File: src/rtl/fetch_scheduler_if.sv
// Fetch scheduler bus: warp status, PC redirect, host load, cache port, fetch output.
// master = environment side, slave = scheduler side.
interface fetch_scheduler_if #(
  parameter int NUM_WARPS = 8,
  parameter int ADDR      = 12,
  parameter int DATA      = 32
);
  localparam int WID = $clog2(NUM_WARPS);

  logic [NUM_WARPS-1:0] warp_active;
  logic [NUM_WARPS-1:0] ibuf_ready;
  logic                 pc_set_valid;
  logic [WID-1:0]       pc_set_warp;
  logic [ADDR-1:0]      pc_set_pc;
  logic                 ld_valid;
  logic [ADDR-1:0]      ld_addr;
  logic [DATA-1:0]      ld_data;
  logic [ADDR-1:0]      ic_addr;
  logic                 ic_wr;
  logic [DATA-1:0]      ic_din;
  logic [DATA-1:0]      ic_dout;
  logic                 fetch_valid;
  logic [WID-1:0]       fetch_warp;
  logic [ADDR-1:0]      fetch_pc;
  logic [DATA-1:0]      fetch_instr;

  modport master (
    output warp_active, ibuf_ready,
    output pc_set_valid, pc_set_warp, pc_set_pc,
    output ld_valid, ld_addr, ld_data,
    output ic_dout,
    input  ic_addr, ic_wr, ic_din,
    input  fetch_valid, fetch_warp, fetch_pc, fetch_instr
  );

  modport slave (
    input  warp_active, ibuf_ready,
    input  pc_set_valid, pc_set_warp, pc_set_pc,
    input  ld_valid, ld_addr, ld_data,
    input  ic_dout,
    output ic_addr, ic_wr, ic_din,
    output fetch_valid, fetch_warp, fetch_pc, fetch_instr
  );
endinterface

File: src/rtl/fetch_scheduler.sv
// Round-robin I-cache fetch scheduler: per-warp PCs, 2-cycle read tracking, host-load mux.
// Ports: clk, rst (async high), bus (fetch_scheduler_if.slave).
module fetch_scheduler #(
  parameter int NUM_WARPS = 8,
  parameter int ADDR      = 12,
  parameter int DATA      = 32
) (
  input logic               clk,
  input logic               rst,
  fetch_scheduler_if.slave  bus
);
  localparam int WID = $clog2(NUM_WARPS);

  typedef logic [WID-1:0]  wid_t;
  typedef logic [ADDR-1:0] addr_t;
  typedef struct packed {
    logic  valid;
    wid_t  warp;
    addr_t pc;
  } stage_t;

  logic [NUM_WARPS-1:0][ADDR-1:0] pc_q, pc_d;
  logic [NUM_WARPS-1:0]           inflight_q, inflight_d;
  wid_t                           last_q, last_d;
  stage_t                         s1_q, s1_d;
  stage_t                         s2_q, s2_d;
  addr_t                          hold_q, hold_d;

  logic [NUM_WARPS-1:0] elig;
  logic                 found;
  logic                 issue;
  wid_t                 win;
  wid_t                 idx;
  addr_t                ic_addr_c;

  // Search starts just after the last winner; the final step wraps to last itself.
  always_comb begin
    elig  = '0;
    found = 1'b0;
    win   = '0;
    idx   = '0;
    for (int w = 0; w < NUM_WARPS; w++) begin
      elig[w] = bus.warp_active[w] & bus.ibuf_ready[w] & ~inflight_q[w]
              & ~(bus.pc_set_valid && bus.pc_set_warp == wid_t'(w));
    end
    for (int i = 1; i <= NUM_WARPS; i++) begin
      idx = last_q + wid_t'(i);
      if (!found && elig[idx]) begin
        found = 1'b1;
        win   = idx;
      end
    end
    issue = found & ~bus.ld_valid;
  end

  always_comb begin
    ic_addr_c = hold_q;
    if (bus.ld_valid) begin
      ic_addr_c = bus.ld_addr;
    end else if (issue) begin
      ic_addr_c = pc_q[win];
    end
  end

  assign bus.ic_addr     = ic_addr_c;
  assign bus.ic_wr       = bus.ld_valid;
  assign bus.ic_din      = bus.ld_data;
  assign bus.fetch_valid = s2_q.valid;
  assign bus.fetch_warp  = s2_q.warp;
  assign bus.fetch_pc    = s2_q.pc;
  assign bus.fetch_instr = bus.ic_dout;

  // pc_set is applied last so it overrides issue and retire for its warp.
  always_comb begin
    pc_d       = pc_q;
    inflight_d = inflight_q;
    last_d     = last_q;
    s1_d       = '0;
    s2_d       = s1_q;
    hold_d     = ic_addr_c;
    if (s2_q.valid) begin
      inflight_d[s2_q.warp] = 1'b0;
    end
    if (issue) begin
      last_d         = win;
      pc_d[win]      = pc_q[win] + 1'b1;
      inflight_d[win] = 1'b1;
      s1_d.valid     = 1'b1;
      s1_d.warp      = win;
      s1_d.pc        = pc_q[win];
    end
    if (bus.pc_set_valid) begin
      pc_d[bus.pc_set_warp]       = bus.pc_set_pc;
      inflight_d[bus.pc_set_warp] = 1'b0;
      if (s1_q.warp == bus.pc_set_warp) begin
        s2_d.valid = 1'b0;
      end
    end
  end

  always_ff @(posedge clk or posedge rst) begin
    if (rst) begin
      pc_q       <= '0;
      inflight_q <= '0;
      last_q     <= wid_t'(NUM_WARPS - 1);
      s1_q       <= '0;
      s2_q       <= '0;
      hold_q     <= '0;
    end else begin
      pc_q       <= pc_d;
      inflight_q <= inflight_d;
      last_q     <= last_d;
      s1_q       <= s1_d;
      s2_q       <= s2_d;
      hold_q     <= hold_d;
    end
  end
endmodule

File: src/flat_wrapper.sv
// flat-port wrapper written by rule: the top's interface ports become plain ports
module fetch_scheduler_flat 
#(
  parameter int NUM_WARPS = 8,
  parameter int ADDR      = 12,
  parameter int DATA      = 32
)
  (clk, rst, bus_warp_active, bus_ibuf_ready, bus_pc_set_valid, bus_pc_set_warp, bus_pc_set_pc, bus_ld_valid, bus_ld_addr, bus_ld_data, bus_ic_dout, bus_ic_addr, bus_ic_wr, bus_ic_din, bus_fetch_valid, bus_fetch_warp, bus_fetch_pc, bus_fetch_instr);
  fetch_scheduler_if #(.NUM_WARPS(NUM_WARPS), .ADDR(ADDR), .DATA(DATA)) bus_i ();
  input logic clk;
  input logic rst;
  input wire logic [$bits(bus_i.warp_active)-1:0] bus_warp_active;
  input wire logic [$bits(bus_i.ibuf_ready)-1:0] bus_ibuf_ready;
  input wire logic [$bits(bus_i.pc_set_valid)-1:0] bus_pc_set_valid;
  input wire logic [$bits(bus_i.pc_set_warp)-1:0] bus_pc_set_warp;
  input wire logic [$bits(bus_i.pc_set_pc)-1:0] bus_pc_set_pc;
  input wire logic [$bits(bus_i.ld_valid)-1:0] bus_ld_valid;
  input wire logic [$bits(bus_i.ld_addr)-1:0] bus_ld_addr;
  input wire logic [$bits(bus_i.ld_data)-1:0] bus_ld_data;
  input wire logic [$bits(bus_i.ic_dout)-1:0] bus_ic_dout;
  output wire logic [$bits(bus_i.ic_addr)-1:0] bus_ic_addr;
  output wire logic [$bits(bus_i.ic_wr)-1:0] bus_ic_wr;
  output wire logic [$bits(bus_i.ic_din)-1:0] bus_ic_din;
  output wire logic [$bits(bus_i.fetch_valid)-1:0] bus_fetch_valid;
  output wire logic [$bits(bus_i.fetch_warp)-1:0] bus_fetch_warp;
  output wire logic [$bits(bus_i.fetch_pc)-1:0] bus_fetch_pc;
  output wire logic [$bits(bus_i.fetch_instr)-1:0] bus_fetch_instr;
  assign bus_i.warp_active = bus_warp_active;
  assign bus_i.ibuf_ready = bus_ibuf_ready;
  assign bus_i.pc_set_valid = bus_pc_set_valid;
  assign bus_i.pc_set_warp = bus_pc_set_warp;
  assign bus_i.pc_set_pc = bus_pc_set_pc;
  assign bus_i.ld_valid = bus_ld_valid;
  assign bus_i.ld_addr = bus_ld_addr;
  assign bus_i.ld_data = bus_ld_data;
  assign bus_i.ic_dout = bus_ic_dout;
  assign bus_ic_addr = bus_i.ic_addr;
  assign bus_ic_wr = bus_i.ic_wr;
  assign bus_ic_din = bus_i.ic_din;
  assign bus_fetch_valid = bus_i.fetch_valid;
  assign bus_fetch_warp = bus_i.fetch_warp;
  assign bus_fetch_pc = bus_i.fetch_pc;
  assign bus_fetch_instr = bus_i.fetch_instr;
  fetch_scheduler #(.NUM_WARPS(NUM_WARPS), .ADDR(ADDR), .DATA(DATA)) u_core (.clk(clk), .rst(rst), .bus(bus_i));
endmodule
File: config.mk
export PLATFORM = asap7
export DESIGN_NAME = fetch_scheduler_flat
export DESIGN_NICKNAME = d
export VERILOG_FILES = /design/src/rtl/fetch_scheduler_if.sv /design/src/rtl/fetch_scheduler.sv /design/src/flat_wrapper.sv
export SDC_FILE = /design/constraint.sdc
export NUM_CORES = 1
export LEC_CHECK = 0
export BUFFER_PORTS_ARGS = -buffer_cell BUFx3_ASAP7_75t_R
export CORE_MARGIN = 0.5
export CORE_UTILIZATION = 63
export CORNER = WC
export CTS_BUF_LIST = BUFx4_ASAP7_75t_R
export CTS_CLUSTER_SIZE = 40
export DETAILED_ROUTE_END_ITERATION = 10
export PLACE_DENSITY = 0.89
export SKIP_LAST_GASP = 1
export SYNTH_ARGS = -nofsm -noshare
export SYNTH_HDL_FRONTEND = slang
export SYNTH_SLANG_ARGS = --single-unit
File: constraint.sdc
# times in ps, capacitances in fF
create_clock -name clk -period 2580 [get_ports clk]
set_input_delay 516 -clock clk [delete_from_list [all_inputs] [get_ports clk]]
set_output_delay 516 -clock clk [all_outputs]
set_load 2 [all_outputs]
# Word level (Yosys, flattened, before mapping)
# Index checks and enable logic that the tools add are counted.
# totals
reg_bits	151
# classes
n_addsub	8
magnitude_cmp	14
n_eq_ne	8
mux	56
bitwise	47
reduce_logical	26
# op_table
cell	count
96-bit bitwise mux	2
96-bit two-way mux	2
12-bit demux with 3-bit select	2
12-bit two-way mux	5
3-bit by 4-bit < comparator with 1-bit output (second input constant)	11
12-bit binary-select mux with 3-bit select	1
1-bit bitwise AND	25
1-bit binary-select mux with 3-bit select	8
3-bit two-way mux	8
8-bit two-way mux	3
1-bit two-way mux	21
1-bit logical AND	18
1-bit inverter	17
8-bit bitwise AND	2
16-bit two-way mux	1
8-bit inverter	2
12-bit by 1-bit adder with 12-bit output (second input constant)	1
3-bit adder (second input constant)	4
3-bit == test (second input constant)	4
1-bit demux with 3-bit select	3
3-bit by 1-bit >= comparator with 1-bit output (second input constant)	3
8-bit OR	1
1-bit zero test	7
3-bit by 2-bit adder with 3-bit output (second input constant)	2
5 further kinds	6

# Logic depth before layout (Yosys ltp)
# Gate-level depths: netlist of the first run.
# logic_depth
depth_word	36
ltp_mapped	21
mapped_depth_nobuf	14

# Worst setup path after synthesis of the first run
# Ideal clock, no wire load.
# synth_path
kind	input port to output port
start	in bus_pc_set_valid
end	out bus_ic_addr[10]
arrival_ps	1332.7
setup_slack_ps	731.3
cell_stages	20
path_cell_list	BUFx6f INVx3 OR4x1 BUFx3 AO21x1 OAI22x1 AO221x1 BUFx2 OA21x2 OAI22x1 NAND2x1 BUFx2 BUFx2 NAND2x1 OA211x2 OR3x1 NAND2x1 BUFx2 OA211x2 AOI21x1
# synth_between
elab_chain_cells	31
word_cells_on_any_way	75
cone_classes	36 x mux; 17 x bitwise; 22 x reduce/logical
# synth_rtl
element	line_no	source
start, declared	flat_wrapper.sv:14	input wire logic [$bits(bus_i.pc_set_valid)-1:0] bus_pc_set_valid;
1-bit logical AND	fetch_scheduler.sv:44	& ~(bus.pc_set_valid && bus.pc_set_warp == wid_t'(w));
1-bit inverter	fetch_scheduler.sv:44	
1-bit bitwise AND	fetch_scheduler.sv:44	
1-bit binary-select mux with 3-bit select	fetch_scheduler.sv:48	if (!found && elig[idx]) begin
1-bit two-way mux (not written as such)	fetch_scheduler.sv:48	
1-bit two-way mux	fetch_scheduler.sv:48	
1-bit zero test	fetch_scheduler.sv:48	
1-bit logical AND	fetch_scheduler.sv:48	
[... 15 more ...]	-	
1-bit two-way mux	fetch_scheduler.sv:48	
1-bit zero test	fetch_scheduler.sv:48	
1-bit logical AND	fetch_scheduler.sv:48	
3-bit two-way mux	fetch_scheduler.sv:48	
12-bit binary-select mux with 3-bit select	fetch_scheduler.sv:61	ic_addr_c = pc_q[win];
12-bit two-way mux (not written as such)	fetch_scheduler.sv:61	
12-bit two-way mux (*)	fetch_scheduler.sv:60	end else if (issue) begin
12-bit two-way mux (*)	fetch_scheduler.sv:58	if (bus.ld_valid) begin
end, declared	flat_wrapper.sv:21	output wire logic [$bits(bus_i.ic_addr)-1:0] bus_ic_addr;
# Mark *: on every way between the ends. The rest lies on a longest branch, timed or not. The select of a mux whose other input is x is not followed.

# Worst setup path after layout of the first run
# layout_path
start	in bus_pc_set_warp[2]
end	out bus_ic_addr[10]
# layout_between
elab_chain_cells	32
word_cells_on_any_way	83
cone_classes	7 x eq/ne; 36 x mux; 17 x bitwise; 23 x reduce/logical
# layout_rtl
element	line_no	source
start, declared	flat_wrapper.sv:15	input wire logic [$bits(bus_i.pc_set_warp)-1:0] bus_pc_set_warp;
3-bit by 1-bit == test with 1-bit output, or another cell as far along	fetch_scheduler.sv:44	
1-bit logical AND	fetch_scheduler.sv:44	
1-bit inverter	fetch_scheduler.sv:44	
1-bit bitwise AND	fetch_scheduler.sv:44	
1-bit binary-select mux with 3-bit select	fetch_scheduler.sv:48	
1-bit two-way mux (not written as such)	fetch_scheduler.sv:48	
1-bit two-way mux	fetch_scheduler.sv:48	
1-bit zero test	fetch_scheduler.sv:48	
[... 16 more ...]	-	
1-bit two-way mux	fetch_scheduler.sv:48	
1-bit zero test	fetch_scheduler.sv:48	
1-bit logical AND	fetch_scheduler.sv:48	
3-bit two-way mux	fetch_scheduler.sv:48	
12-bit binary-select mux with 3-bit select	fetch_scheduler.sv:61	
12-bit two-way mux (not written as such)	fetch_scheduler.sv:61	
12-bit two-way mux (*)	fetch_scheduler.sv:60	
12-bit two-way mux (*)	fetch_scheduler.sv:58	
# Marked as above.

==> results of run 1 <==
==> state kept, by name, indices dropped and copies added (netlist names) <==
name,flops
u_core.hold_q,12
u_core.s1_q,16
u_core.bus.fetch_warp,3
u_core.bus.fetch_pc,12
u_core.pc_q,96
u_core.last_q,3
u_core.inflight_q,8
u_core.bus.fetch_valid,1
==> worst max-delay path: stages <==
cell and delay [ps]:
BUFx3_ASAP7_75t_R 38, INVx1_ASAP7_75t_R 42, OR4x1_ASAP7_75t_R 110, AO22x2_ASAP7_75t_R 76, AOI22x1_ASAP7_75t_R 29, AND4x2_ASAP7_75t_R 71, AND2x2_ASAP7_75t_R 43, OAI21x1_ASAP7_75t_R 24
NAND2x1_ASAP7_75t_R 77, BUFx2_ASAP7_75t_R 99, NAND2x1_ASAP7_75t_R 22, OA211x2_ASAP7_75t_R 57, OR3x1_ASAP7_75t_R 49, NAND2x1_ASAP7_75t_R 79, OA211x2_ASAP7_75t_R 70, AOI21x1_ASAP7_75t_R 18
BUFx3_ASAP7_75t_R 38
==> metrics by stage <==
stage | setup slack [ps] | util, % | cell area, sq um | std cells | hold WS (ps)
floorplan | 731 | - | 154 | 1238 | 67.2
global placement | 633 | 67.0 | 154 | 1297 | 67.2
detailed placement | 618 | 67.0 | 154 | 1297 | 67.7
CTS | 619 | 68.5 | 158 | 1328 | 57.9
global route | 571 | 68.5 | 158 | 1328 | 60.2
finish | 596 | 68.5 | 158 | 1328 | 58.3
==> cell type report <==
type                            instances  area [sq um]  share of cell area (%)
Multi-Input combinational cell        663          74.0                    46.9
Sequential cell                       151          57.2                    36.3
Timing Repair Buffer                   82          7.13                    4.52
Tie cell                              151          6.60                    4.19
Inverter                              138          6.12                    3.88
Tap cell                              112          3.27                    2.07
Clock buffer                           19          1.94                    1.23
Clock inverter                         12          1.39                   0.878
==> metal layers <==
| metal | up-vias | routed length (um) |
|---|---|---|
| M7 | - | 0 |
| M6 | 0 | 3 |
| M5 | 30 | 102 |
| M4 | 198 | 681 |
| M3 | 1316 | 1800 |
| M2 | 6136 | 1020 |
| M1 | 3928 | - |
==> logic make-up (layout without fill, tap and decap cells) <==
| kind of cell | Yosys count | in the layout | share of synthesized area, % |
|---|---|---|---|
| compound gates | 389 | 389 | 32.0 |
| flops | 151 | 151 | 38.7 |
| other cells | 1 | 151 | 0.0296 |
| buf+inv | 273 | 251 | 11.1 |
| simple gates | 258 | 258 | 16.3 |
| xor+xnor | 16 | 16 | 1.74 |
==> synth_stat cells, drive strengths merged, types with 3 or more instances <==
cell type  instances
OAI21              6
AND2              46
OA21              43
OR2               11
AO21             103
OA22               3
AO221             16
OR4               11
AOI21             25
INV              138
NOR3               3
AO22              77
AND3              67
XOR2               7
NAND2             38
XNOR2              9
DFFASRHQN        151
AOI221             3
OR3               23
AO211              4
OA31               9
OA211             28
AO32              26
BUF              135
NOR2              26
AOI211            24
AOI22              4
NAND3              8
AND4              23
OAI22              3
OA33              12
==> worst paths after layout <==
check | from | endpoint | slack [ps] | cells past startpoint
worst max-delay path | bus_pc_set_warp[2] | bus_ic_addr[10] | 596 | 17
max in group asynchronous | rst | u_core.last_q[0] | 1888 | 3
min in group asynchronous | rst | u_core.pc_q[18] | 450 | 2
worst max register to register | u_core.last_q[0] | u_core.pc_q[70] | 1177 | 15
worst min register to register | u_core.s1_q[7] | u_core.bus.fetch_pc[7] | 58 | 1
worst min-delay path | u_core.s1_q[7] | u_core.bus.fetch_pc[7] | 58 | 1
==> qor.log, run 1 <==
[layout] most used cells in the layout excluding fill and tap cells DFFASRHQNx1_ASAP7_75t_R (151), TIEHIx1_ASAP7_75t_R (151), INVx1_ASAP7_75t_R (135), AO21x1_ASAP7_75t_R (103)
[synthesis] fraction of synthesized cell area taken by the top area cell type 38.7%
[clocking] number of buffers added by the clock tree synthesis step 17
[worst_setup_path] critical path type input pin to primary output
[placed_design] detailed-placement wirelength estimate 2460 um
[drt] detailed-routing iteration count for the pre-antenna-repair pass 4
[sta] Setup violations, final 0
[floorplanning] Starting Density 64.2%
[worst_setup_path] critical path endpoint category primary output
[synthesis] main area contributors after synthesis DFFASRHQNx1_ASAP7_75t_R (39%), AO22x1_ASAP7_75t_R (6.7%), AO21x1_ASAP7_75t_R (6.1%)
[clocking] count of H-tree levels built during CTS 4
[sta] clock skew 12.0 ps
[clocking] CTS tree done
[synthesis] register area share after synthesis 38.7%
[floorplanning] area of the die 266 sq um
[drt] Vias/cell 8.74
[clocking] clock-pin slew on the worst setup and hold paths 39 ps
[synthesis] Gate Count Post-Synth 1088
[synthesis] ys flop type DFFASRHQNx1_ASAP7_75t_R
[job] number of maximum-capacitance constraint violations 0
[sta] timing-limited maximum frequency 504 MHz
[layout] Area Growth Syn to Fin 6.72%
[layout] Total Nets Final 1315
[drt] drt total wl 3610 um
[floorplanning] core region area 230 sq um
[floorplanning] height of the die 16.3 um
[sta] unrepaired setup endpoints after global routing no
[worst_setup_path] critical path arrival 1468 ps
[synthesis] count of distinct cell types in the synthesized netlist 47
[global_routing] M3 layer usage reported by global route 34.0%
[layout] Antenna Cells 0
[global_routing] M2 usage 38.6%
[sta] Setup TNS 0 ps
[global_routing] maximum number of pins on one net before global-route repair 71
[drt] final antenna-violating net count 0
[drt] residual DRC count 0
[run_status] outcome complete, no violations
[placed_design] number of input and output port buffers inserted 75
[worst_setup_path] maximum fanout count along the critical path 16
[synthesis] dominant cell type by area after synthesis DFFASRHQNx1_ASAP7_75t_R
[sta] final-report hold violation count 0
[worst_setup_path] crit start category input pin
[drt] post-DR wirelength/cell 2.72 um
[worst_setup_path] Req. time, crit path 2064 ps
[layout] proportion of layout cells with a drive suffix above 1 24.4%
[sta] transition time at the pin with the least slew margin 246 ps
[clocking] Post-CTS Hold Buffers 0
[global_routing] GR peak layer M2
[synthesis] synthesis warning total 1
[global_routing] first-pass GRT wire length 5450 um
[sta] final number of max-transition violations 0
[synthesis] Async SR Flop Fraction 100%
[clocking] root cell of the clock tree BUFx4_ASAP7_75t_R
[clocking] clock latency of the later-clocked register in the worst-skew pair 117 ps
[synthesis] per-instance average area after synthesis 0.136 sq um
[sta] clock period minus worst slack 1984 ps
[synthesis] Seq cells post-synth 151
[clocking] clock buffer depth 2
[placed_design] RePlAce Congestion 0.629
[global_routing] GR Util All Layers 16.4%
[sta] headroom to the max-slew limit 23.2%
[global_routing] vias in the first global route 10000
[drt] First DRT Iteration DRCs 390
[drt] routed vias 11600
[clocking] number of clock sinks 151
[floorplanning] number of standard-cell rows in the floorplan 56
[floorplanning] boundary pin count 204
[global_routing] M4 track demand over resource in global routing 4.79%
[clocking] post-CTS repair timing setup buffer count 0
[floorplanning] die outline width 16.3 um
[min_path] path category of the worst min-delay check flop to flop
[clocking] number of gates resized after cts 0
[global_routing] total gr overflow 0
[layout] number of inserted filler cells in the final layout 1124
[sta] share of the clock period used by the worst path 76.9%
[synthesis] netlist area before placement 148 sq um
Power of run 1 is not shown: default switching activity piles up to over one toggle a cycle in this logic, so the estimate is an artifact.
==> run 2: changes to the inputs <==
--- a/config.mk
+++ b/config.mk
@@ -7,12 +7,12 @@
 export LEC_CHECK = 0
 export BUFFER_PORTS_ARGS = -buffer_cell BUFx3_ASAP7_75t_R
 export CORE_MARGIN = 0.5
-export CORE_UTILIZATION = 63
+export CORE_UTILIZATION = 59
 export CORNER = WC
 export CTS_BUF_LIST = BUFx4_ASAP7_75t_R
 export CTS_CLUSTER_SIZE = 40
 export DETAILED_ROUTE_END_ITERATION = 10
-export PLACE_DENSITY = 0.89
+export PLACE_DENSITY = 0.85
 export SKIP_LAST_GASP = 1
 export SYNTH_ARGS = -nofsm -noshare
 export SYNTH_HDL_FRONTEND = slang
==> constraint.sdc (replaced) <==
# times in ps, capacitances in fF
create_clock -name clk -period 2020 [get_ports clk]
set_input_delay 404 -clock clk [delete_from_list [all_inputs] [get_ports clk]]
set_output_delay 404 -clock clk [all_outputs]
set_load 2 [all_outputs]
==> run 2 against run 1 <==
Clock-buffer cell count is 1 lower; non-clock buffer count increased by 2; critical endpoint unchanged; wire length grew 2.2%; final cell count is 0.45% higher; clock skew fell by 1.9 ps; critical path depth did not move; via count is 0.84% higher; first-iteration DRC count increased by 8.5%; cell area up 0.12%; hold slack better by 0.46 ps.
==> qor.log, run 2 (same netlist as run 1, synthesis figures left out) <==
[global_routing] vias in the first global route 9964 [-0.66%]
[global_routing] first-pass GRT wire length 5510 um [+1.1%]
[clocking] count of H-tree levels built during CTS 4 [unchanged]
[layout] largest registers u_core.pc_q (96), u_core.s1_q (16)
[job] number of maximum-capacitance constraint violations 0 [unchanged]
[placed_design] post-placement cell area 155 sq um [+0.15%]
[clocking] number of buffers added by the clock tree synthesis step 17 [unchanged]
[sta] clock skew 10.1 ps [-1.94 ps]
[sta] clock period minus worst slack 1772 ps
[floorplanning] boundary pin count 204 [unchanged]
[floorplanning] height of the die 16.8 um [+3.1%]
[clocking] clock buffer depth 2 [unchanged]
[layout] Area Growth Syn to Fin 6.85%
[worst_setup_path] Reg2Reg Depth 15 [unchanged]
[worst_setup_path] critical path endpoint category primary output
[layout] number of inserted filler cells in the final layout 1296 [+15%]
[worst_setup_path] Req. time, crit path 1616 ps [-448 ps]
[sta] unrepaired setup endpoints after global routing no
[worst_setup_path] source of the worst register-to-register timing path u_core.last_q[0]
[sta] Setup violations, final 0 [unchanged]
[sta] headroom to the max-slew limit 19.9% [-3.2 points]
[min_path] Worst Min Path Start u_core.s1_q[10]
[drt] First DRT Iteration DRCs 423 [+8.5%]
[min_path] hold-critical path depth 1 [unchanged]
[worst_setup_path] maximum fanout count along the critical path 14 [-2]
[drt] drt total wl 3690 um [+2.2%]
[clocking] CTS tree done
[clocking] root cell of the clock tree BUFx4_ASAP7_75t_R
[placed_design] number of input and output port buffers inserted 75 [unchanged]
[floorplanning] core region area 247 sq um [+7.2%]
[drt] post-DR wirelength/cell 2.76 um [+1.8%]
[clocking] number of gates resized after cts 0 [unchanged]
[sta] final-report hold violation count 0 [unchanged]
[placed_design] detailed-placement wirelength estimate 2440 um [-0.92%]
[sta] timing-limited maximum frequency 564 MHz
[floorplanning] number of standard-cell rows in the floorplan 58 [+3.6%]
[sta] Setup TNS 0 ps [unchanged]
[min_path] path category of the worst min-delay check flop to flop
[worst_setup_path] critical path arrival 1368 ps [-100 ps]
[global_routing] total gr overflow 0 [unchanged]
[global_routing] GR Util All Layers 15.7% [-0.73 points]
[layout] Total Nets Final 1317 [+0.15%]
[run_status] outcome complete, no violations
[sta] hold slack 58.7 ps [+0.464 ps]
[worst_setup_path] worst-case register-to-register setup slack 742 ps [-435 ps]
[sta] final number of max-transition violations 0 [unchanged]
[layout] final design instance area without fill 158 sq um [+0.12%]
[global_routing] maximum number of pins on one net before global-route repair 57 [-20%]
[drt] residual DRC count 0 [unchanged]
[sta] transition time at the pin with the least slew margin 256 ps [+10.4 ps]
[drt] routed vias 11700 [+0.84%]
[clocking] post-CTS repair timing setup buffer count 0 [unchanged]
[clocking] number of clock sinks 151 [unchanged]
[drt] final antenna-violating net count 0 [unchanged]
[layout] Antenna Cells 0 [unchanged]
[clocking] Post-CTS Hold Buffers 0 [unchanged]
[min_path] Min-Delay Endpoint u_core.bus.fetch_pc[10]
[worst_setup_path] destination of the worst register-to-register timing path u_core.pc_q[70]
[layout] most used cells in the layout excluding fill and tap cells DFFASRHQNx1_ASAP7_75t_R (151), TIEHIx1_ASAP7_75t_R (151), INVx1_ASAP7_75t_R (135), AO21x1_ASAP7_75t_R (103), BUFx3_ASAP7_75t_R (77)
[clocking] clock latency of the later-clocked register in the worst-skew pair 116 ps [about the same]
[floorplanning] die outline width 16.8 um [+3.1%]
[drt] Vias/cell 8.78 [+0.39%]
[placed_design] RePlAce Congestion 0.603 [-4.1%]
[layout] number of flip-flops in the largest register 96 [unchanged]
[worst_setup_path] critical path type input pin to primary output
[clocking] clock-pin slew on the worst setup and hold paths 41 ps [about the same]
[worst_setup_path] crit start category input pin
[layout] register with the most flip-flops u_core.pc_q
[sta] share of the clock period used by the worst path 87.7%
[floorplanning] area of the die 283 sq um [+6.3%]
[layout] Final Core Density 63.9% [-4.5 points]
[layout] proportion of layout cells with a drive suffix above 1 24.5% [+0.12 points]
[drt] detailed-routing iteration count for the pre-antenna-repair pass 6 [+2]
[floorplanning] Starting Density 59.8% [-4.3 points]
-- run 2: per-stage QoR --
step | setup WS, ps | std cells
floorplan | 395 | 1238
global placement | 282 | 1303
detailed placement | 267 | 1303
CTS | 267 | 1334
global route | 225 | 1334
finish | 248 | 1334
-- run 2: worst max-delay path by stage --
stage,slack [ps],from,cells past startpoint,to
after floorplan,395,bus_pc_set_valid,20,bus_ic_addr[10]
after global placement,282,bus_pc_set_warp[1],17,bus_ic_addr[10]
after detailed placement,267,bus_pc_set_warp[1],17,bus_ic_addr[10]
after CTS,267,bus_pc_set_warp[1],17,bus_ic_addr[10]
after global routing,225,bus_pc_set_warp[1],17,bus_ic_addr[10]
final,248,bus_pc_set_warp[1],17,bus_ic_addr[10]
-- run 2: critical path, stage by stage --
cell and delay (ps):
BUFx3_ASAP7_75t_R 38, INVx1_ASAP7_75t_R 40, OR4x1_ASAP7_75t_R 95, AO21x1_ASAP7_75t_R 73, OAI22x1_ASAP7_75t_R 31, AO221x1_ASAP7_75t_R 68, OA21x2_ASAP7_75t_R 50, OAI22x1_ASAP7_75t_R 22
NAND2x1_ASAP7_75t_R 100, BUFx2_ASAP7_75t_R 97, NAND2x1_ASAP7_75t_R 21, OA211x2_ASAP7_75t_R 56, OR3x1_ASAP7_75t_R 49, NAND2x1_ASAP7_75t_R 83, OA211x2_ASAP7_75t_R 71, AOI21x1_ASAP7_75t_R 18
BUFx3_ASAP7_75t_R 39
-- run 2: area by class of cell --
type                            instances  area [sq um]  share of cell area (%)
Tap cell                              116          3.38                    2.14
Inverter                              138          6.12                    3.88
Multi-Input combinational cell        663          74.0                    46.9
Timing Repair Buffer                   84          7.25                    4.59
Clock inverter                         13          1.44                   0.914
Clock buffer                           18          1.84                    1.16
Sequential cell                       151          57.2                    36.3
Tie cell                              151          6.60                    4.18
-- run 2: per-layer routing --
layer	GRT usage, %	up-vias	share of wire (%)	routed length, um
M1	-	3932	-	-
M2	36.9	6225	29	1050
M3	32.0	1291	50	1840
M4	5.20	232	19	689
M5	2.59	26	2.6	95
M6	0.250	0	0.16	6
M7	0	-	0	0
Power of run 2 is left out for the same reason.
